This design was run with a modified .lib file in place of the original IHP SG13G2 PDK's. Gate delays, capacitances and power were changed (see the excerpt below), so these are not the results of the original IHP SG13G2. The PDK's .lef, .gds and wire RC files are unchanged.

--- src/rtl/system86_mem_pkg.sv ---
// Shared definitions for the System86 memory-interface sequencers:
// state encoding and an elaboration-time ceiling-log2 helper.
`timescale 1ns/1ps
package system86_mem_pkg;

    typedef enum logic [1:0] {
        IDLE    = 2'd0,
        ACCESS  = 2'd1,
        RECOVER = 2'd2
    } seq_state_t;

    // Bits needed to hold values 0..value-1.
    function automatic int clog2(input int value);
        int result;
        int v;
        result = 0;
        v = value - 1;
        while (v > 0) begin
            result++;
            v = v >> 1;
        end
        return result;
    endfunction

endpackage

--- src/rtl/rom_read_sequencer.sv ---
// Cycle-counted read sequencer for a 27128-class asynchronous EPROM: holds E/G
// low for the access window, captures Q, then holds E/G high for recovery.
`timescale 1ns/1ps
module rom_read_sequencer
    import system86_mem_pkg::*;
#(
    parameter int ADDR_WIDTH      = 14,
    parameter int DATA_WIDTH      = 8,
    parameter int ACCESS_CYCLES   = 13,
    parameter int RECOVERY_CYCLES = 3
) (
    input  logic                  CLK,
    input  logic                  RST_n,
    input  logic                  REQ_VALID,
    input  logic [ADDR_WIDTH-1:0] REQ_ADDR,
    output logic                  REQ_READY,
    output logic                  RSP_VALID,
    output logic [DATA_WIDTH-1:0] RSP_DATA,
    output logic                  ROM_E,
    output logic                  ROM_G,
    output logic [ADDR_WIDTH-1:0] ROM_A,
    input  logic [DATA_WIDTH-1:0] ROM_Q
);

    localparam int CNT_MAX_A = (ACCESS_CYCLES > 2) ? ACCESS_CYCLES : 2;
    localparam int CNT_MAX   = (RECOVERY_CYCLES > CNT_MAX_A) ? RECOVERY_CYCLES : CNT_MAX_A;
    localparam int CNT_W     = clog2(CNT_MAX);

    localparam logic [CNT_W-1:0] ACC_LOAD = CNT_W'(ACCESS_CYCLES - 1);
    localparam logic [CNT_W-1:0] REC_LOAD = CNT_W'((RECOVERY_CYCLES > 0) ? RECOVERY_CYCLES - 1 : 0);

    if (ACCESS_CYCLES < 1) begin : g_bad_access
        $error("rom_read_sequencer: ACCESS_CYCLES must be at least 1");
    end

    seq_state_t       state;
    logic [CNT_W-1:0] cnt;

    // Combinational so a request can be accepted in the first IDLE cycle.
    assign REQ_READY = RST_n && (state == IDLE);

    always_ff @(posedge CLK or negedge RST_n) begin
        if (!RST_n) begin
            state     <= IDLE;
            cnt       <= '0;
            ROM_E     <= 1'b1;
            ROM_G     <= 1'b1;
            ROM_A     <= '0;
            RSP_DATA  <= '0;
            RSP_VALID <= 1'b0;
        end else begin
            RSP_VALID <= 1'b0;
            case (state)
                IDLE: begin
                    if (REQ_VALID) begin
                        ROM_A <= REQ_ADDR;
                        ROM_E <= 1'b0;
                        ROM_G <= 1'b0;
                        cnt   <= ACC_LOAD;
                        state <= ACCESS;
                    end
                end
                ACCESS: begin
                    if (cnt != '0) begin
                        cnt <= cnt - 1'b1;
                    end else begin
                        // Q has been stable for the full access window on this edge.
                        RSP_DATA  <= ROM_Q;
                        RSP_VALID <= 1'b1;
                        ROM_E     <= 1'b1;
                        ROM_G     <= 1'b1;
                        if (RECOVERY_CYCLES == 0) begin
                            state <= IDLE;
                        end else begin
                            cnt   <= REC_LOAD;
                            state <= RECOVER;
                        end
                    end
                end
                RECOVER: begin
                    if (cnt != '0) begin
                        cnt <= cnt - 1'b1;
                    end else begin
                        state <= IDLE;
                    end
                end
                default: state <= IDLE;
            endcase
        end
    end

endmodule

--- config.mk ---
export PLATFORM = ihp-sg13g2
export DESIGN_NAME = rom_read_sequencer
export DESIGN_NICKNAME = d
export VERILOG_FILES = /design/src/rtl/system86_mem_pkg.sv /design/src/rtl/rom_read_sequencer.sv
export SDC_FILE = /design/constraint.sdc
export NUM_CORES = 1
export LEC_CHECK = 0
export BUFFER_PORTS_ARGS = -buffer_cell sg13g2_buf_2
export CAP_MARGIN = 20
export CORE_AREA = 25 25 92 102
export DETAILED_ROUTE_END_ITERATION = 6
export DIE_AREA = 0 0 117 127
export LIB_FILES = /design/modified/sg13g2_stdcell_typ_1p20V_25C.lib
export PLACE_DENSITY_LB_ADDON = 0.05
export SLEW_MARGIN = 25
export SYNTH_ARGS = -nofsm -noshare
export SYNTH_HDL_FRONTEND = slang
export SYNTH_SLANG_ARGS = --single-unit
--- constraint.sdc ---
create_clock -name CLK -period 1.7 [get_ports CLK]
set_clock_uncertainty 0.1 [all_clocks]
set_input_delay 0.34 -clock CLK [delete_from_list [all_inputs] [get_ports CLK]]
set_output_delay 0.34 -clock CLK [all_outputs]
set_load 0.05 [all_outputs]
--- ihp-sg13g2_excerpts/config.mk ---
# Excerpt of ihp-sg13g2/config.mk
# A value set with ?= is a default, which the design's own settings replace.
export DONT_USE_CELLS += \
sg13g2_lgcp_1 \
sg13g2_sighold \
sg13g2_slgcp_1 \
sg13g2_dfrbp_2
export IO_PLACER_V ?= Metal2
export IO_PLACER_H ?= Metal3
export MIN_ROUTING_LAYER    ?= Metal2
export MAX_ROUTING_LAYER    ?= Metal5
--- ihp-sg13g2_excerpts/tech.lef ---
# Excerpt of ihp-sg13g2/lef/sg13g2_tech.lef
LAYER Metal2
  TYPE ROUTING ;
  DIRECTION VERTICAL ;
  PITCH 0.48 ;
  WIDTH 0.20 ;
END Metal2
LAYER Metal3
  TYPE ROUTING ;
  DIRECTION HORIZONTAL ;
  PITCH 0.42 ;
  WIDTH 0.20 ;
END Metal3
LAYER Metal4
  TYPE ROUTING ;
  DIRECTION VERTICAL ;
  PITCH 0.48 ;
  WIDTH 0.20 ;
END Metal4
LAYER Metal5
  TYPE ROUTING ;
  DIRECTION HORIZONTAL ;
  PITCH 0.42 ;
  WIDTH 0.20 ;
END Metal5
# Excerpt of ihp-sg13g2/lef/sg13g2_stdcell.lef
SITE CoreSite
  CLASS CORE ;
  SIZE 0.48 BY 3.78 ;
END CoreSite
--- ihp-sg13g2_excerpts/setRC.tcl ---
# Excerpt of ihp-sg13g2/setRC.tcl
# Resistance in kohm and capacitance in pF, per um of wire. Final timing uses extracted values instead.
set_layer_rc -layer Metal2 -resistance 2.53519E-03 -capacitance 1.69121E-04
set_layer_rc -layer Metal3 -resistance 1.54329E-03 -capacitance 1.82832E-04
set_layer_rc -layer Metal4 -resistance 6.31424E-04 -capacitance 1.66454E-04
set_layer_rc -layer Metal5 -resistance 6.84051E-04 -capacitance 8.57431E-05
set_wire_rc -signal -resistance 2.07259E-03 -capacitance 1.73072E-04
set_wire_rc -clock -resistance 2.48603E-03 -capacitance 1.44812E-04
--- ihp-sg13g2_excerpts/modified/cells.lib ---
/* modified .lib: these are not the original PDK's values */
/* An excerpt, not the whole library; the values are the modified ones that the flow read. It holds,
   for a selection of cell families, the type with the most total area after synthesis of the first
   run. Some cells of the worst setup path after layout of the first run are included. Some of that
   path's arcs have their delay table, with only the index points near the path's slews and loads.
   Further tables are examples, with their first few index points only. Other cells, attributes and
   tables are omitted. */
/* /design/modified/sg13g2_stdcell_typ_1p20V_25C.lib (modified) */
library (sg13g2_stdcell_typ_1p20V_25C) {
  delay_model : table_lookup;
  capacitive_load_unit (1,pf);
  leakage_power_unit : "1pW";
  time_unit : "1ns";
  voltage_unit : "1V";
  nom_voltage : 1.2;
  power_lut_template (POWER_7x7ds1) {
    variable_1 : input_transition_time;
    variable_2 : total_output_net_capacitance;
  }
  lu_table_template (TIMING_DELAY_7x7ds1) {
    variable_1 : input_net_transition;
    variable_2 : total_output_net_capacitance;
  }
  power_lut_template (passive_POWER_7x1ds1) {
    variable_1 : input_transition_time;
  }
  cell (sg13g2_a21oi_1) {
    area : 9.072;
    cell_leakage_power : 261.008;
    pin (Y) {
      direction : "output";
      function : "!((A1*A2)+B1)";
      timing () {
        related_pin : "A1";
        timing_sense : negative_unate;
        timing_type : combinational;
        cell_rise (TIMING_DELAY_7x7ds1) {
          index_1 ("0.0186, 0.0966");
          index_2 ("0.001, 0.0234, 0.039");
          values ( \
            "0.0703653, 0.268054, 0.403104", \
            "0.108972, 0.316743, 0.452429" \
          );
        }
      }
    }
    pin (A1) {
      direction : "input";
      capacitance : 0.00253169;
    }
    pin (A2) {
      direction : "input";
      capacitance : 0.00256157;
    }
    pin (B1) {
      direction : "input";
      capacitance : 0.00241776;
    }
  }
  cell (sg13g2_and2_1) {
    area : 9.072;
    cell_leakage_power : 185.774;
    pin (X) {
      direction : "output";
      function : "(A*B)";
      timing () {
        related_pin : "B";
        timing_sense : positive_unate;
        timing_type : combinational;
        cell_rise (TIMING_DELAY_7x7ds1) {
          index_1 ("0.0186, 0.0966, 0.174");
          index_2 ("0.001, 0.0234");
          values ( \
            "0.126139, 0.248678", \
            "0.181172, 0.305117", \
            "0.218691, 0.344768" \
          );
        }
      }
    }
    pin (A) {
      direction : "input";
      capacitance : 0.00284767;
    }
    pin (B) {
      direction : "input";
      capacitance : 0.00284045;
    }
  }
  cell (sg13g2_buf_1) {
    area : 7.2576;
    pin (X) {
      direction : "output";
      function : "A";
      timing () {
        related_pin : "A";
        timing_sense : positive_unate;
        timing_type : combinational;
        cell_rise (TIMING_DELAY_7x7ds1) {
          index_1 ("0.0186, 0.0966");
          index_2 ("0.001, 0.0234");
          values ( \
            "0.0606351, 0.140684", \
            "0.101229, 0.182058" \
          );
        }
      }
    }
    pin (A) {
      direction : "input";
      capacitance : 0.00251236;
    }
  }
  cell (sg13g2_buf_16) {
    area : 45.36;
    cell_leakage_power : 2881.61;
    pin (X) {
      direction : "output";
      function : "A";
      internal_power () {
        related_pin : "A";
        rise_power (POWER_7x7ds1) {
          index_1 ("0.0186, 0.0966");
          index_2 ("0.001, 0.3744, 0.624");
          values ( \
            "0.110604, 0.123084, 0.123915", \
            "0.108865, 0.117527, 0.120401" \
          );
        }
      }
    }
    pin (A) {
      direction : "input";
      capacitance : 0.0189254;
    }
  }
  cell (sg13g2_buf_4) {
    area : 14.5152;
    pin (X) {
      direction : "output";
      function : "A";
      timing () {
        related_pin : "A";
        timing_sense : positive_unate;
        timing_type : combinational;
        cell_rise (TIMING_DELAY_7x7ds1) {
          index_1 ("0.0186, 0.0966, 0.174");
          index_2 ("0.001, 0.0936");
          values ( \
            "0.0864525, 0.178696", \
            "0.137326, 0.231012", \
            "0.173324, 0.270027" \
          );
        }
      }
    }
    pin (A) {
      direction : "input";
      capacitance : 0.00410939;
    }
  }
  cell (sg13g2_dfrbpq_1) {
    area : 48.9888;
    cell_leakage_power : 888.298;
    pin (Q) {
      direction : "output";
      function : "IQ";
      timing () {
        related_pin : "CLK";
        timing_sense : non_unate;
        timing_type : rising_edge;
        cell_fall (TIMING_DELAY_7x7ds1) {
          index_1 ("0.0186, 0.0966");
          index_2 ("0.001, 0.0234");
          values ( \
            "0.205199, 0.278127", \
            "0.255219, 0.328314" \
          );
        }
      }
    }
    pin (CLK) {
      direction : "input";
      capacitance : 0.00238192;
      internal_power () {
        rise_power (passive_POWER_7x1ds1) {
          index_1 ("0.0186, 0.0966");
          values ( \
            "0.0146922, 0.0141785" \
          );
        }
      }
    }
    pin (D) {
      direction : "input";
      capacitance : 0.00122087;
    }
    pin (RESET_B) {
      direction : "input";
      capacitance : 0.00437453;
    }
    ff (IQ,IQN) {
      clear : "RESET_B'";
      clocked_on : "CLK";
      next_state : "D";
    }
  }
  cell (sg13g2_inv_1) {
    area : 5.4432;
    cell_leakage_power : 166.328;
    pin (Y) {
      direction : "output";
      function : "!(A)";
      timing () {
        related_pin : "A";
        timing_sense : negative_unate;
        timing_type : combinational;
        cell_rise (TIMING_DELAY_7x7ds1) {
          index_1 ("0.0186, 0.0966, 0.174");
          index_2 ("0.001, 0.0234");
          values ( \
            "0.0230325, 0.0950845", \
            "0.0446134, 0.142664", \
            "0.0553944, 0.180354" \
          );
        }
      }
    }
    pin (A) {
      direction : "input";
      capacitance : 0.00272408;
    }
  }
  cell (sg13g2_mux2_1) {
    area : 18.144;
    cell_leakage_power : 369.509;
    pin (X) {
      direction : "output";
      function : "(!S*A0)+(S*A1)";
      timing () {
        related_pin : "A0";
        timing_sense : positive_unate;
        timing_type : combinational;
        cell_rise (TIMING_DELAY_7x7ds1) {
          index_1 ("0.0186, 0.0966");
          index_2 ("0.001, 0.0234");
          values ( \
            "0.0956479, 0.181146", \
            "0.138643, 0.224544" \
          );
        }
      }
      internal_power () {
        related_pin : "S";
        rise_power (POWER_7x7ds1) {
          index_1 ("0.0186, 0.0966, 0.174");
          index_2 ("0.001, 0.0234, 0.039");
          values ( \
            "0.00934907, 0.00974109, 0.00976942", \
            "0.00925499, 0.00962713, 0.00968728", \
            "0.00922286, 0.00952207, 0.00958552" \
          );
        }
      }
    }
    pin (A0) {
      direction : "input";
      capacitance : 0.00225225;
    }
    pin (A1) {
      direction : "input";
      capacitance : 0.00233653;
    }
    pin (S) {
      direction : "input";
      capacitance : 0.00409075;
    }
  }
  cell (sg13g2_nand2_1) {
    area : 7.2576;
    cell_leakage_power : 147.055;
    pin (Y) {
      direction : "output";
      function : "!(A*B)";
      timing () {
        related_pin : "A";
        timing_sense : negative_unate;
        timing_type : combinational;
        cell_rise (TIMING_DELAY_7x7ds1) {
          index_1 ("0.0186, 0.0966");
          index_2 ("0.001, 0.0234");
          values ( \
            "0.0293062, 0.11205", \
            "0.0563802, 0.167072" \
          );
        }
      }
    }
    pin (A) {
      direction : "input";
      capacitance : 0.0024819;
    }
    pin (B) {
      direction : "input";
      capacitance : 0.00256118;
    }
  }
  cell (sg13g2_nor2_2) {
    area : 10.8864;
    pin (Y) {
      direction : "output";
      function : "!(A+B)";
      timing () {
        related_pin : "A";
        timing_sense : negative_unate;
        timing_type : combinational;
        cell_rise (TIMING_DELAY_7x7ds1) {
          index_1 ("0.0186, 0.0966, 0.174");
          index_2 ("0.001, 0.0234");
          values ( \
            "0.0681527, 0.183731", \
            "0.10852, 0.236834", \
            "0.129041, 0.278063" \
          );
        }
      }
    }
    pin (A) {
      direction : "input";
      capacitance : 0.00464266;
    }
    pin (B) {
      direction : "input";
      capacitance : 0.00448346;
    }
  }
  cell (sg13g2_nor2b_1) {
    area : 9.072;
    cell_leakage_power : 181.059;
    pin (Y) {
      direction : "output";
      function : "!(A+!B_N)";
    }
    pin (A) {
      direction : "input";
      capacitance : 0.00233878;
    }
    pin (B_N) {
      direction : "input";
      capacitance : 0.00181274;
    }
  }
  cell (sg13g2_o21ai_1) {
    area : 9.072;
    cell_leakage_power : 330.53;
    pin (Y) {
      direction : "output";
      function : "!((A1+A2)*B1)";
      timing () {
        related_pin : "A1";
        timing_sense : negative_unate;
        timing_type : combinational;
        cell_rise (TIMING_DELAY_7x7ds1) {
          index_1 ("0.0186, 0.0966, 0.174");
          index_2 ("0.001, 0.0234, 0.039");
          values ( \
            "0.0668415, 0.223627, 0.330984", \
            "0.0953483, 0.256032, 0.363672", \
            "0.113884, 0.283765, 0.391799" \
          );
        }
      }
    }
    pin (A1) {
      direction : "input";
      capacitance : 0.00323669;
    }
    pin (A2) {
      direction : "input";
      capacitance : 0.00320698;
    }
    pin (B1) {
      direction : "input";
      capacitance : 0.00308124;
    }
  }
  cell (sg13g2_or4_1) {
    area : 14.5152;
    cell_leakage_power : 302.826;
    pin (X) {
      direction : "output";
      function : "(A+B+C+D)";
      timing () {
        related_pin : "A";
        timing_sense : positive_unate;
        timing_type : combinational;
        cell_rise (TIMING_DELAY_7x7ds1) {
          index_1 ("0.0186, 0.0966, 0.174");
          index_2 ("0.001, 0.0234");
          values ( \
            "0.118888, 0.241456", \
            "0.194709, 0.317008", \
            "0.247102, 0.371575" \
          );
        }
      }
    }
    pin (A) {
      direction : "input";
      capacitance : 0.00256197;
    }
    pin (B) {
      direction : "input";
      capacitance : 0.00247218;
    }
    pin (C) {
      direction : "input";
      capacitance : 0.00243975;
    }
    pin (D) {
      direction : "input";
      capacitance : 0.00235847;
    }
  }
  cell (sg13g2_xor2_1) {
    area : 14.5152;
    cell_leakage_power : 308.644;
    pin (X) {
      direction : "output";
      function : "(A^B)";
      timing () {
        related_pin : "A";
        timing_sense : non_unate;
        timing_type : combinational;
        cell_rise (TIMING_DELAY_7x7ds1) {
          index_1 ("0.0186, 0.0966");
          index_2 ("0.001, 0.0234, 0.039");
          values ( \
            "0.0933747, 0.303161, 0.446842", \
            "0.13887, 0.35579, 0.499939" \
          );
        }
      }
    }
    pin (A) {
      direction : "input";
      capacitance : 0.00482603;
    }
    pin (B) {
      direction : "input";
      capacitance : 0.00431391;
    }
  }
}
The following results are with the modified .lib, not the original.
After elaboration in Yosys (flattened, before gate mapping). Index checks and enable logic that the tools add are counted.

Bits in registers: 30. Bits of input ports: 25. Word-level logic and storage cells: 37. Output and inout bits: 26.

$add $sub $neg: 1. Multiplexer cells: 13. Bitwise gates (word level): 1. Reduce and logical (&&, ||, !) cells: 10. Eq/ne operators: 6.

Operator list (number): $mux W4 (3); $pmux W4 S3 (1); $reduce_and A3 Y1 (3); $ne A2 B2 Y1 const B (4); $mux W2 (3); $pmux W2 S3 (1); $mux W1 (4); $reduce_and A2 Y1 (2); $reduce_bool A4 Y1 (1); $sub A4 B1 Y4 const B (1); $reduce_bool A3 Y1 (1); $eq A2 B1 Y1 const B (1); $eq A2 B2 Y1 const B (1); $logic_not A2 Y1 (1); $pmux W1 S2 (1); $reduce_bool A2 Y1 (1); $logic_and A1 B1 Y1 (1); $not A1 Y1 (1).

Depth between registers and ports, before layout. Gate-level depths: netlist of the first run.

Word-level depth: 3. Gate-level depth with buffers: 5.

Worst setup path after synthesis of the first run. OpenSTA, ideal clock, no wires.

Path type: register to register. Start point: reg state[0]. End point: reg ROM_A[0]. Required time: 1431 ps. Cell stages (with the launch flop): 6. Buffers on the path: 2. Setup time: 169 ps. Path slack: 309 ps. Data arrival time: 1122 ps. Cell sequence: dfrbpq_1 > nor2_2 > and2_2 > buf_8 > buf_16 > mux2_1.

Cells in the longest elaborated chain, start to end: 2.

RTL lines: start, declared (RTL line rom_read_sequencer.sv:36) `seq_state_t state;`; start signal, assigned (RTL line rom_read_sequencer.sv:44) `state <= IDLE;`; start signal, assigned (RTL line rom_read_sequencer.sv:60) `state <= ACCESS;`; start signal, assigned (RTL line rom_read_sequencer.sv:73) `state <= IDLE;`; $logic_not A2 Y1 (RTL line rom_read_sequencer.sv:53) `case (state)`; $reduce_and A2 Y1 (no source line); end signal, assigned (RTL line rom_read_sequencer.sv:48) `ROM_A <= '0;`; end signal, assigned (RTL line rom_read_sequencer.sv:56) `ROM_A <= REQ_ADDR;`; end, declared (RTL line rom_read_sequencer.sv:21) `output logic [ADDR_WIDTH-1:0] ROM_A,`.

Every way passes these cells. A chain may end at the register's enable or synchronous reset.

Worst setup path in the final report of the first run.
Start point: reg state[0]. End point: out REQ_READY.

Cells in the longest elaborated chain, start to end: 2.

RTL lines: $logic_not A2 Y1 (RTL line rom_read_sequencer.sv:40) `assign REQ_READY = RST_n && (state == IDLE);`; $logic_and A1 B1 Y1 (RTL line rom_read_sequencer.sv:40); end, declared (RTL line rom_read_sequencer.sv:16) `output logic REQ_READY,`.

Every way passes these cells.

Cells and area after synthesis of the first run, for the excerpt's cell types.
Cells by type: dfrbpq_1 (number 30, area 1469.7 um^2); mux2_1 (number 17, area 308.4 um^2); buf_16 (number 1, area 45.4 um^2); o21ai_1 (number 5, area 45.4 um^2); nor2b_1 (number 4, area 36.3 um^2); a21oi_1 (number 3, area 27.2 um^2); and2_1 (number 3, area 27.2 um^2); inv_1 (number 4, area 21.8 um^2); nand2_1 (number 3, area 21.8 um^2); buf_4 (number 1, area 14.5 um^2); or4_1 (number 1, area 14.5 um^2); xor2_1 (number 1, area 14.5 um^2); nor2_2 (number 1, area 10.9 um^2); buf_1 (number 1, area 7.3 um^2); other types (12) (number 20, area 275.8 um^2); all cells (number 95, area 2340.6 um^2).

Slew, load and delay along the final worst setup path of the first run. Extracted parasitics: loads include the wires, and delays are computed at the effective capacitance, not at the whole load.

Path type: register to output. Clock arrival at the launching flip-flop: 0.2697 ns.

Arc by arc: dfrbpq_1 (timing arc CLK->Q, edges rise->fall, input wire delay 0.0000 ns, slew at the input 0.0456 ns, load capacitance 0.0106 pF, arc delay 0.2538 ns); nor2_2 (timing arc A->Y, edges fall->rise, input wire delay 0.0000 ns, slew at the input 0.0546 ns, load capacitance 0.0074 pF, arc delay 0.1216 ns); buf_1 (timing arc A->X, edges rise->rise, input wire delay 0.0000 ns, slew at the input 0.0895 ns, load capacitance 0.0132 pF, arc delay 0.1412 ns); and2_1 (timing arc B->X, edges rise->rise, input wire delay 0.0001 ns, slew at the input 0.0767 ns, load capacitance 0.0053 pF, arc delay 0.1906 ns); buf_4 (timing arc A->X, edges rise->rise, input wire delay 0.0000 ns, slew at the input 0.0626 ns, load capacitance 0.0534 pF, arc delay 0.1672 ns).

Data arrival time: 1.1454 ns. Required time: 1.2600 ns. Path slack: 0.1146 ns.

The following results are with the modified .lib, not the original.
==> results of run 1 <==
how the worst max path moves through the flow:
stage / from / to / slack [ps] / cells after the start
after detailed placement: cnt[1]$_DFFE_PN0P_ / RSP_DATA[3]$_DFFE_PN0P_ / 190 / 4
after global placement: cnt[0]$_DFFE_PN0P_ / RSP_DATA[6]$_DFFE_PN0P_ / 220 / 4
after global routing: state[0]$_DFFE_PN0P_ / REQ_READY / 10 / 4
after CTS: state[0]$_DFFE_PN0P_ / REQ_READY / 80 / 4
after floorplan: state[0]$_DFFE_PN0P_ / ROM_A[0]$_DFFE_PN0P_ / 310 / 5
final: state[0]$_DFFE_PN0P_ / REQ_READY / 110 / 4
power by group through the flow:
stage	combinational [uW]	sequential, uW	clock [uW]
6_report	1310	2030	465
4_1_cts	1330	2030	472
2_1_floorplan	490	2470	0
5_1_grt	1390	2060	500
3_5_place_dp	1330	2050	0
3_3_place_gp	1320	2040	0
Yosys cell counts, types with 2 or more instances:
cell type / count
sg13g2_nor2_1: 2
sg13g2_nand3_1: 2
sg13g2_and2_1: 3
sg13g2_inv_1: 4
sg13g2_dfrbpq_1: 30
sg13g2_a21oi_1: 3
sg13g2_mux2_2: 5
sg13g2_nor3_1: 3
sg13g2_o21ai_1: 5
sg13g2_mux2_1: 17
sg13g2_nor2b_1: 4
sg13g2_nand2_1: 3
repair_timing:
action                                  4_1_cts  5_1_grt
endpoints found under the setup margin        0        1
hold buffers                                  0        0
gates resized for setup                       0        1
cell usage in the layout (no fill, tap or decap):
cell type         n
sg13g2_inv_1      4
sg13g2_nor4_2     1
sg13g2_o21ai_1    5
sg13g2_buf_2     49
sg13g2_a221oi_1   1
sg13g2_and2_1     3
sg13g2_mux2_1    17
sg13g2_nor2_1     2
sg13g2_nand3_1    2
sg13g2_nor2b_1    4
sg13g2_and2_2     1
sg13g2_xor2_1     1
sg13g2_and3_1     1
sg13g2_nor2_2     1
sg13g2_or4_1      1
sg13g2_buf_4     11
sg13g2_buf_1     14
sg13g2_a21o_1     1
sg13g2_mux2_2     5
sg13g2_or2_2      1
sg13g2_nor3_1     3
sg13g2_nand2_1    3
sg13g2_dfrbpq_1  30
sg13g2_a21oi_1    3
sg13g2_or2_1      1
worst max-delay path, stage by stage, from the launching register on:
cell and delay [ps]:
sg13g2_dfrbpq_1 250, sg13g2_nor2_2 120, sg13g2_buf_1 140, sg13g2_and2_1 190
sg13g2_buf_4 170
per-stage QoR:
stage / std cells / hold WS, ps
floorplan: 95 / 292
global placement: 154 / 305
detailed placement: 154 / 305
CTS: 165 / 199
global route: 165 / 185
finish: 165 / 206
cell families (layout without fill, tap and decap cells):
group | count (synthesis) | count (layout) | share of synthesized area, %
xor gates and xnor gates | 1 | 1 | 0.620
buffers and inverters | 8 | 78 | 4.81
muxes | 22 | 22 | 17.4
DFF | 30 | 30 | 62.8
and+or+nand+nor | 24 | 24 | 10.1
AOI/OAI and AO/OA | 10 | 10 | 4.26
final cells by class:
| cell class | count | area, um^2 |
|---|---|---|
| inverters | 4 | 21.8 |
| multi-input cells | 57 | 758 |
| fillers | 249 | 1800 |
| flip-flops and latches | 30 | 1470 |
| repair buffers | 63 | 561 |
| clock buffers | 11 | 145 |
sequential cells by signal, indices dropped and copies added (netlist names):
register / count
ROM_A: 14
RSP_DATA: 8
cnt: 4
state: 2
ROM_G: 1
RSP_VALID: 1
per-layer routing:
layer   global-route usage (%)  routed length (um)
Metal4                       0                  73
Metal2                    11.6                2540
Metal3                    6.43                1980
Metal5                       0                   0
==> metrics.sh, run 1 <==
POST_SYNTH_INSTANCE_AREA_UM2=2340
GLOBALROUTE.TOTALOVERFLOW=0
HP-START='ROM_Q[3]'
HTREE_NUM_LEVELS=3
LAYOUT-DRIVE-GT1-SHARE_PCT=41.8
SYNTH-SEQ-AREA-SHARE_PCT=62.8
PINS_OVER_SLEW_LIMIT=0
MAX_BUFFERS_ROOT_TO_SINK=2
DIE_W_UM=117
CLK_PIN_SLEW_WORST_PATHS_PS=50
SETUP_VIOL_COUNT_FINAL=0
DPL.HPWL_MM=3.77
GRT_USAGE_PCT=4.34
PLACEMENT.CELL_AREA_UM2=2810
INTERNAL_DISSIPATION_uW=2790
WORST-R2R-CELL-COUNT=4
CLOCKROOTBUFFER='sg13g2_buf_4'
WORST_IR_DROP_VDD_mV=9.25
GRT_PASS1_WL_MM=6.75
GRT_SETUP_UNREPAIRED='no'
FINAL-HOLD-VIOLATION-COUNT=0
FINALCRITPERIODSHARE_PCT=93.3
SYNTH.TOP_CELLS.BY_AREA='sg13g2_dfrbpq_1 (63%), sg13g2_mux2_1 (13%), sg13g2_mux2_2 (4.3%)'
MAX_SLEW.WORST_PIN.SLEW_PS=263
CTS_BUFFERS=9
TIMING.CRITICAL_PATH.FROM_TYPE='flop'
FP-ROW-COUNT=19
LAYOUT.NETS=190
MAX_FANOUT_VIOLATION_COUNT=0
DPL_WS_PS=190
GRT_START_MAX_NET_PINS=9
TIMING.MAX_CAP.VIOLATIONS=0
TOP_LEVEL_PORTS=51
WORST_HOLD_PATH_TYPE='in2reg'
POST-ROUTE-DRC-COUNT=0
SYNTH_FF_TYPE='sg13g2_dfrbpq_1'
YS_SEQ_ELEMENTS=30
WHS_PATH_DEPTH=2
VIA_TOTAL_AFTER_DETAILED_ROUTING=916
DESIGN.DIE.AREA_UM2=14900
YOSYSUNIQUECELLTYPES=26
COREAREA_UM2=4760
FINALPOWER_uW=3810
CRIT_ARRIVAL_PS=1150
DR.FIRST_ITER.DRC_COUNT=57
TAPS=0
LAYOUT.CORE_UTILIZATION_PCT=62.1
P_SWITCHING_uW=1010
START_UTIL_PCT=49.2
OUTCOME='complete, no violations'
DRT-TOTAL-WL_MM=4.59
FP.DIEH_UM=127
REGTOREGENDPOINT='RSP_DATA[6]$_DFFE_PN0P_'
WORST-ENDPOINT-REQUIRED_PS=1260
FIN_AREA_UM2=2960
SYNTHESIS.NETS=120
YOSYSTOPAREACELL='sg13g2_dfrbpq_1'
POWER.SHARE.SWITCHING_PCT=26.7
ANTENNA_LEFT=0
FINAL_CRITICAL_PATH_SETUP_SLACK_PS=115
CTS_TREE='built'
POWER_DENSITY_nW_PER_UM2=1290
CLOCK_LATENCY_PS=270
CLKSINKCOUNT=30
SYNTH_AREA_PER_CELL_UM2=24.6
RR_STARTPOINT='cnt[1]$_DFFE_PN0P_'
COMB_POWER_SHARE_PCT=34.5
NUM_ANTENNA_CELLS=0
VIAS_IN_THE_FIRST_GLOBAL_ROUTE=960
TIMING.HOLD.WORST_ENDPOINT='RSP_DATA[3]$_DFFE_PN0P_'
SYNTHESIS.INSTANCES=95
WIRELENGTH_PER_CELL_UM=27.8
CP_MAX_FO=3
FINAL_WTD_CONGESTION=0.571
PATH_CLASS='reg2out'
POST-ROUTE-MIN-PERIOD_PS=1590
SETUP_TOTAL_NEGATIVE_SLACK_PS=0
DRT_VIA_DENSITY=5.55
MAX_FREQ_MHz=631
REGTOREGSETUPSLACK_PS=180
SYNTH_TOP_AREA_SHARE_PCT=62.8
POWER.SHARE.CLOCK_PCT=12.2
POSTCTSSETUPBUFFERS=0
IO_BUFFER_COUNT=50
INITIAL_ANTENNA_VIOLATION_COUNT=0
MAXSLEWHEADROOM_PCT=89.5
LKG_PWR_uW=0.288
END_KIND='output pin'
DRTPASS1ITERATIONS=4
SEQUENTIALPOWERSHARE_PCT=53.3
FLOW.AREA_GROWTH_FROM_SYNTHESIS_PCT=26.3
YS_WARN_COUNT=1
(Power assumes the default switching activity.)
==> inputs of run 2 (changes only) <==
--- a/config.mk
+++ b/config.mk
@@ -7,9 +7,9 @@
 export LEC_CHECK = 0
 export BUFFER_PORTS_ARGS = -buffer_cell sg13g2_buf_2
 export CAP_MARGIN = 20
-export CORE_AREA = 25 25 92 102
+export CORE_AREA = 25 25 96 99
 export DETAILED_ROUTE_END_ITERATION = 6
-export DIE_AREA = 0 0 117 127
+export DIE_AREA = 0 0 121 124
 export LIB_FILES = /design/modified/sg13g2_stdcell_typ_1p20V_25C.lib
 export PLACE_DENSITY_LB_ADDON = 0.05
 export SLEW_MARGIN = 25
The following results are with the modified .lib, not the original.
==> metrics.sh, run 2 (synthesis gave the netlist of run 1 again) <==
NUM_ANTENNA_CELLS=0  # unchanged
FINAL-SEQ-AREA_UM2=1470  # unchanged
MAX_BUFFERS_ROOT_TO_SINK=2  # unchanged
GRT_SETUP_UNREPAIRED='no'  # unchanged
CP_MAX_FO=4  # was 3
VIA_TOTAL_AFTER_DETAILED_ROUTING=864  # was 916
POST_CTS_RESIZED=0  # unchanged
DPL.HPWL_MM=3.70  # was 3.77 mm
FINAL_WTD_CONGESTION=0.555  # was 0.571
DIE_W_UM=121  # was 117 um
PLACEMENT.CELL_AREA_UM2=2780  # was 2810 um^2
CLOCKROOTBUFFER='sg13g2_buf_4'  # unchanged
FP.DIEH_UM=124  # was 127 um
TAPS=0  # unchanged
COMB_POWER_SHARE_PCT=34.3  # was 34.5%
CLK_PIN_SLEW_WORST_PATHS_PS=40  # was 50 ps
TIMING.CRITICAL_PATH.FROM_TYPE='flop'  # unchanged
DRTPASS1ITERATIONS=2  # was 4
OUTCOME='complete, no violations'  # unchanged
MULTI_INPUT_COMB_AREA_UM2=758  # unchanged
MAX_FANOUT_VIOLATION_COUNT=0  # unchanged
CLKSINKCOUNT=30  # unchanged
LKG_PWR_uW=0.337  # was 0.288 uW
FINISH.CELL_COUNT_WITHOUT_FILLERS=162  # was 165
LAYOUT-DRIVE-GT1-SHARE_PCT=42.6  # was 41.8%
CRIT_ARRIVAL_PS=1120  # was 1150 ps
HOLDWS_PS=206  # about the same
LAYOUT.NETS=187  # was 190
METAL4ROUTEDLENGTH_UM=5  # was 73 um
WORST-ENDPOINT-REQUIRED_PS=1260  # about the same
PLACE_INST=151  # was 154
FINAL_CRITICAL_PATH_SETUP_SLACK_PS=143  # was 115 ps
COREAREA_UM2=5070  # was 4760 um^2
START_UTIL_PCT=46.2  # was 49.2%
HTREE_NUM_LEVELS=3  # unchanged
WIRELENGTH_PER_CELL_UM=28.0  # was 27.8 um
FP-ROW-COUNT=19  # unchanged
VIAS_IN_THE_FIRST_GLOBAL_ROUTE=995  # was 960
POST-ROUTE-MIN-PERIOD_PS=1560  # was 1590 ps
CLOCK_LATENCY_PS=280  # was 270 ps
TIMING.MAX_CAP.VIOLATIONS=0  # unchanged
METAL3WIRELENGTH_MM=2.21  # was 1.98 mm
POWER.SHARE.SWITCHING_PCT=26.6  # was 26.7%
MAXSLEWHEADROOM_PCT=88.9  # was 89.5%
DRT_VIA_DENSITY=5.33  # was 5.55
WORST_HOLD_PATH_TYPE='in2reg'  # unchanged
SETUP_VIOL_COUNT_FINAL=0  # unchanged
CTSHOLDBUFFERS=0  # unchanged
DPL_WS_PS=200  # was 190 ps
GRT_PASS1_WL_MM=6.65  # was 6.75 mm
P_SWITCHING_uW=1010  # about the same
FINAL-HOLD-VIOLATION-COUNT=0  # unchanged
INITIAL_ANTENNA_VIOLATION_COUNT=0  # unchanged
DESIGN.DIE.AREA_UM2=15000  # was 14,900 um^2
FLOW.AREA_GROWTH_FROM_SYNTHESIS_PCT=24.9  # was 26.3%
FINAL_CELL_MIX='sg13g2_buf_2 (51), sg13g2_dfrbpq_1 (30), sg13g2_mux2_1 (17)'  # was sg13g2_buf_2 (49), sg13g2_dfrbpq_1 (30), sg13g2_mux2_1 (17)
END_KIND='output pin'  # unchanged
POWER_DENSITY_nW_PER_UM2=1300  # was 1290 nW/um^2
GRT_USAGE_PCT=4.28  # was 4.34%
POWER.SHARE.CLOCK_PCT=12.3  # was 12.2%
IO_BUFFER_COUNT=50  # unchanged
PATH_CLASS='reg2out'  # unchanged
POSTCTSSETUPBUFFERS=0  # unchanged
DR.FIRST_ITER.DRC_COUNT=29  # was 57
WL_METAL2_MM=2.33  # was 2.54 mm
POST-ROUTE-DRC-COUNT=0  # unchanged
GLOBALROUTE.TOTALOVERFLOW=0  # unchanged
CTS_TREE='built'  # unchanged
MAX_SLEW.WORST_PIN.SLEW_PS=278  # was 263 ps
LARGESTREGISTERS='ROM_A: 14 flops, RSP_DATA: 8 flops, cnt: 4 flops'  # unchanged
SEQUENTIALPOWERSHARE_PCT=53.4  # was 53.3%
TOP_LEVEL_PORTS=51  # unchanged
LAYOUT_COMMONEST_CELL='sg13g2_buf_2'  # unchanged
CTS_BUFFERS=9  # unchanged
GRT_START_MAX_NET_PINS=9  # unchanged
NUMBER_OF_FLIP_FLOPS_IN_THE_LARGEST_REGISTER=14  # unchanged
FINALCRITPERIODSHARE_PCT=91.6  # was 93.3%
REGISTERS.TOP_BY_FF_COUNT='ROM_A'  # unchanged
INTERNAL_DISSIPATION_uW=2780  # was 2790 uW
SETUP_TOTAL_NEGATIVE_SLACK_PS=0  # unchanged
MAX_FREQ_MHz=642  # was 631 MHz
ANTENNA_LEFT=0  # unchanged
DRT-TOTAL-WL_MM=4.54  # was 4.59 mm
WORST_IR_DROP_VDD_mV=5.38  # was 9.25 mV
FIN_AREA_UM2=2920  # was 2960 um^2
PINS_OVER_SLEW_LIMIT=0  # unchanged
FINAL.FILL_COUNT=273  # was 249
[run 2: cell count changes in the layout (fill, tap and decap cells not counted), sizes merged]
cell  previous run  this run
buf             74        71
[run 2: worst max-delay path, stage by stage, from the launching register on]
cell	delay, ps
sg13g2_dfrbpq_1	250
sg13g2_nor2_2	180
sg13g2_and2_1	230
sg13g2_buf_2	190
[run 2: path summary, 6_finish.rpt]
| kind | from | to | slack (ps) | cells after the start |
|---|---|---|---|---|
| min | REQ_ADDR[1] | ROM_A[1]$_DFFE_PN0P_ | 210 | 2 |
| min reg2reg | RSP_DATA[1]$_DFFE_PN0P_ | RSP_DATA[1]$_DFFE_PN0P_ | 320 | 1 |
| max | state[0]$_DFFE_PN0P_ | REQ_READY | 140 | 3 |
| max reg2reg | state[0]$_DFFE_PN0P_ | ROM_A[8]$_DFFE_PN0P_ | 180 | 4 |
| max in group asynchronous | RST_n | ROM_A[4]$_DFFE_PN0P_ | 700 | 3 |
| min in group asynchronous | RST_n | state[0]$_DFFE_PN0P_ | 240 | 1 |
[run 2: cell type report]
| cell class | count | share of cell area, % |
|---|---|---|
| Clock buffer | 11 | 4.97 |
| Sequential cell | 30 | 50.3 |
| Inverter | 4 | 0.745 |
| Timing Repair Buffer | 60 | 18.1 |
| Multi-Input combinational cell | 57 | 25.9 |
[run 2: metrics by stage]
step,total power (uW),util [%]
after floorplan,2960,-
after global placement,3350,54.8
after detailed placement,3360,54.8
after CTS,3830,57.7
after global routing,3940,57.7
final,3790,57.7
[run 2: power groups by stage]
stage          registers, uW  logic [uW]  clock network (uW)
2_1_floorplan           2470         490                   0
3_3_place_gp            2040        1310                   0
3_5_place_dp            2050        1320                   0
4_1_cts                 2030        1320                 475
5_1_grt                 2060        1380                 502
6_report                2030        1300                 465
[run 2: per-layer routing]
layer / global-route usage, % / up-vias / share of wire [%]
Metal1: - / 485 / -
Metal2: 9.71 / 377 / 51
Metal3: 7.57 / 2 / 49
Metal4: 0 / 0 / 0.11
Metal5: 0 / - / 0
==> inputs of run 3 (changes only) <==
--- a/config.mk
+++ b/config.mk
@@ -5,11 +5,12 @@
 export SDC_FILE = /design/constraint.sdc
 export NUM_CORES = 1
 export LEC_CHECK = 0
+export ABC_AREA = 1
 export BUFFER_PORTS_ARGS = -buffer_cell sg13g2_buf_2
 export CAP_MARGIN = 20
-export CORE_AREA = 25 25 96 99
+export CORE_AREA = 25 25 95 98
 export DETAILED_ROUTE_END_ITERATION = 6
-export DIE_AREA = 0 0 121 124
+export DIE_AREA = 0 0 120 123
 export LIB_FILES = /design/modified/sg13g2_stdcell_typ_1p20V_25C.lib
 export PLACE_DENSITY_LB_ADDON = 0.05
 export SLEW_MARGIN = 25
The following results are with the modified .lib, not the original.
==> metrics.sh, run 3 <==
GRT_SETUP_UNREPAIRED='no'  # unchanged
DRTPASS1ITERATIONS=4  # was 2
CTS_BUFFERS=9  # unchanged
SYNTH_MOST_COMMON_CELL='sg13g2_dfrbpq_1'  # unchanged
HTREE_NUM_LEVELS=3  # unchanged
FP.DIEH_UM=123  # was 124 um
LARGESTREGISTERS='ROM_A: 14 flops, RSP_DATA: 8 flops, cnt: 4 flops'  # unchanged
SYNTH_FF_TYPE='sg13g2_dfrbpq_1'  # unchanged
SETUP_TOTAL_NEGATIVE_SLACK_PS=0  # unchanged
FINISH.CELL_COUNT_WITHOUT_FILLERS=186  # was 162
OUTCOME='complete, no violations'  # unchanged
SYNTHESIS.INSTANCES=120  # was 95
TIMING.MAX_CAP.VIOLATIONS=0  # unchanged
FP-ROW-COUNT=18  # was 19
CTS_TREE='built'  # unchanged
TOP_LEVEL_PORTS=51  # unchanged
METAL4ROUTEDLENGTH_UM=44  # was 5 um
POST_CTS_RESIZED=0  # unchanged
FINALCRITPERIODSHARE_PCT=90.9  # was 91.6%
VIAS_IN_THE_FIRST_GLOBAL_ROUTE=1093  # was 995
NUM_ANTENNA_CELLS=0  # unchanged
NUMBER_OF_FLIP_FLOPS_IN_THE_LARGEST_REGISTER=14  # unchanged
DR.FIRST_ITER.DRC_COUNT=44  # was 29
START_UTIL_PCT=49.0  # was 46.2%
CRITICAL_PATH.SLOWEST_CELL='sg13g2_dfrbpq_1'  # unchanged
DRT_VIA_DENSITY=5.37  # was 5.33
WL_METAL2_MM=2.55  # was 2.33 mm
GRT_START_MAX_NET_PINS=9  # unchanged
METAL3WIRELENGTH_MM=2.25  # was 2.21 mm
SYNTH-SEQ-AREA-SHARE_PCT=63.7  # was 62.8%
GRT_PASS1_WL_MM=7.29  # was 6.65 mm
LKG_PWR_uW=0.293  # was 0.337 uW
CP_SLOWEST_STAGE_DELAY_PS=300  # was 250 ps
CRIT_ARRIVAL_PS=1570  # was 1120 ps
YS_SEQ_ELEMENTS=30  # unchanged
REGTOREGENDPOINT='RSP_DATA[3]$_DFFE_PN0P_'  # was ROM_A[8]$_DFFE_PN0P_
SYNTH_AREA_PER_CELL_UM2=19.2  # was 24.6 um^2
WORST_HOLD_PATH_TYPE='in2reg'  # unchanged
YS_WARN_COUNT=1  # unchanged
SYNTHTOPCELLSBYCOUNT='sg13g2_dfrbpq_1 (30), sg13g2_inv_1 (23), sg13g2_o21ai_1 (21)'  # was sg13g2_dfrbpq_1 (30), sg13g2_mux2_1 (17), sg13g2_mux2_2 (5), sg13g2_o21ai_1 (5)
CLOCKROOTBUFFER='sg13g2_buf_2'  # was sg13g2_buf_4
FINAL_CELL_MIX='sg13g2_buf_2 (60), sg13g2_dfrbpq_1 (30), sg13g2_inv_1 (23)'  # was sg13g2_buf_2 (51), sg13g2_dfrbpq_1 (30), sg13g2_mux2_1 (17)
WIRELENGTH_PER_CELL_UM=26.1  # was 28.0 um
POST-ROUTE-MIN-PERIOD_PS=1540  # was 1560 ps
FLOW.AREA_GROWTH_FROM_SYNTHESIS_PCT=24.8  # was 24.9%
INITIAL_ANTENNA_VIOLATION_COUNT=0  # unchanged
WORST-ENDPOINT-REQUIRED_PS=1720  # was 1260 ps
CP.BUFFERS_INVERTERS=1  # unchanged
REGISTERS.TOP_BY_FF_COUNT='ROM_A'  # unchanged
REGTOREGSETUPSLACK_PS=160  # was 180 ps
MULTI_INPUT_COMB_AREA_UM2=666  # was 758 um^2
FINAL.FILL_COUNT=248  # was 273
POST_SYNTH_INSTANCE_AREA_UM2=2310  # was 2340 um^2
CLK_PIN_SLEW_WORST_PATHS_PS=60  # was 40 ps
MAX_BUFFERS_ROOT_TO_SINK=2  # unchanged
POST-ROUTE-DRC-COUNT=0  # unchanged
TIMING.HOLD.WORST_ENDPOINT='RSP_DATA[5]$_DFFE_PN0P_'  # was ROM_A[1]$_DFFE_PN0P_
VIA_TOTAL_AFTER_DETAILED_ROUTING=999  # was 864
PLACE_INST=175  # was 151
POWER_DENSITY_nW_PER_UM2=1270  # was 1300 nW/um^2
COREAREA_UM2=4700  # was 5070 um^2
YOSYSUNIQUECELLTYPES=9  # was 26
CP_MAX_FO=8  # was 4
PATH_CLASS='reg2reg'  # was reg2out
LAYOUT-DRIVE-GT1-SHARE_PCT=33.3  # was 42.6%
GLOBALROUTE.TOTALOVERFLOW=0  # unchanged
LIBRARY_CELL_APPEARING_MOST_OFTEN_ON_THE_CRITICAL_PATH='sg13g2_nor2_2'
DPL.HPWL_MM=3.96  # was 3.70 mm
RR_STARTPOINT='cnt[0]$_DFFE_PN0P_'  # was state[0]$_DFFE_PN0P_
MAXSLEWHEADROOM_PCT=88.0  # was 88.9%
CLKSINKCOUNT=30  # unchanged
IO_BUFFER_COUNT=50  # unchanged
MAX_FANOUT_VIOLATION_COUNT=0  # unchanged
DIE_W_UM=120  # was 121 um
FINAL-HOLD-VIOLATION-COUNT=0  # unchanged
MAX_FREQ_MHz=647  # was 642 MHz
FINAL_WTD_CONGESTION=0.529  # was 0.555
TAPS=0  # unchanged
PINS_OVER_SLEW_LIMIT=0  # unchanged
CTSHOLDBUFFERS=0  # unchanged
WORST_IR_DROP_VDD_mV=8.93  # was 5.38 mV
SYNTH.TOP_CELLS.BY_AREA='sg13g2_dfrbpq_1 (64%), sg13g2_mux2_1 (11%), sg13g2_o21ai_1 (8.3%)'  # was sg13g2_dfrbpq_1 (63%), sg13g2_mux2_1 (13%), sg13g2_mux2_2 (4.3%)
SYNTHESIS.NETS=145  # was 120
CRITPATHTOPFAMILY='simple AND/OR/NAND/NOR gates'  # unchanged
WORST-R2R-CELL-COUNT=6  # was 4
DRT-TOTAL-WL_MM=4.85  # was 4.54 mm
WHS_PATH_DEPTH=3  # was 2
YOSYSTOPAREACELL='sg13g2_dfrbpq_1'  # unchanged
LAYOUT.NETS=211  # was 187
CLOCK_LATENCY_PS=300  # was 280 ps
POSTCTSSETUPBUFFERS=0  # unchanged
MAX_SLEW.WORST_PIN.SLEW_PS=301  # was 278 ps
ANTENNA_LEFT=0  # unchanged
GRT_USAGE_PCT=4.73  # was 4.28%
END_KIND='flop'  # was output pin
CRITICAL_PATH_CELL_BY_CELL='nor2_2, nand3_1, nor2_2, buf_1, nand2_1, o21ai_1'  # was nor2_2, and2_1, buf_2
TOP_METAL_LAYER_CARRYING_ROUTED_SIGNALS='Metal4'  # unchanged
HP-START='ROM_Q[5]'  # was REQ_ADDR[1]
FINAL-SEQ-AREA_UM2=1470  # unchanged
DESIGN.DIE.AREA_UM2=14800  # was 15,000 um^2
SETUP_VIOL_COUNT_FINAL=0  # unchanged
LAYOUT_COMMONEST_CELL='sg13g2_buf_2'  # unchanged
TIMING.CRITICAL_PATH.FROM_TYPE='flop'  # unchanged
SYNTH_TOP_AREA_SHARE_PCT=63.7  # was 62.8%
[run 3: changes by cell type after synthesis, sizes merged, moves of 3 or more]
cell	change
and2	-4
nand2	+17
inv	+19
nor2b	-4
o21ai	+16
a21oi	-3
nor3	-3
nand3	+4
mux2	-8
[run 3: worst max path at each step]
stage | endpoint | depth (start not counted) | slack [ps] | from
6_report | RSP_DATA[3]$_DFFE_PN0P_ | 6 | 160 | cnt[0]$_DFFE_PN0P_
3_5_place_dp | RSP_DATA[3]$_DFFE_PN0P_ | 6 | 180 | cnt[0]$_DFFE_PN0P_
2_1_floorplan | ROM_G$_DFFE_PN1P_ | 5 | 270 | cnt[0]$_DFFE_PN0P_
5_1_grt | RSP_DATA[3]$_DFFE_PN0P_ | 6 | 10 | cnt[0]$_DFFE_PN0P_
3_3_place_gp | ROM_A[12]$_DFFE_PN0P_ | 4 | 230 | REQ_VALID
4_1_cts | RSP_DATA[3]$_DFFE_PN0P_ | 6 | 170 | cnt[0]$_DFFE_PN0P_
[run 3: layout make-up]
cell class              count  share of cell area [%]
multi-input cells          63                    23.1
clock buffers              11                    3.34
flip-flops and latches     30                    51.1
inverters                  23                    4.35
repair buffers             59                    18.1
[run 3: where the power goes]
group,switching (uW),internal (uW)
Sequential,109,1890
Clock,147,175
Combinational,807,531
[run 3: through the flow]
step / util [%] / hold slack (ps) / power, uW / worst slack, ps / area [um^2]
6_report: 61.2 / 139 / 3660 / 155 / 2880
2_1_floorplan: - / 275 / 2920 / 275 / 2310
4_1_cts: 61.2 / 128 / 3690 / 169 / 2880
5_1_grt: 61.2 / 106 / 3820 / 11.3 / 2880
3_3_place_gp: 59.1 / 262 / 3340 / 234 / 2780
3_5_place_dp: 59.1 / 267 / 3370 / 177 / 2780
[run 3: cell families after synthesis]
family	after synthesis	synth area share [%]
compound gates	21	8.26
buf+inv	27	7.40
flops	30	63.7
mux	14	11.0
simple gates	28	9.60
[run 3: metal layers]
layer,up-vias,GRT usage (%)
Metal1,535,-
Metal2,452,11.5
Metal3,12,7.79
Metal4,0,0
Metal5,-,0
[run 3: worst reg2reg max path, stage by stage (launching register included)]
cell and delay, ps:
sg13g2_dfrbpq_1 300, sg13g2_nor2_2 160, sg13g2_nand3_1 160, sg13g2_nor2_2 230, sg13g2_buf_1 250, sg13g2_nand2_1 130
sg13g2_o21ai_1 60
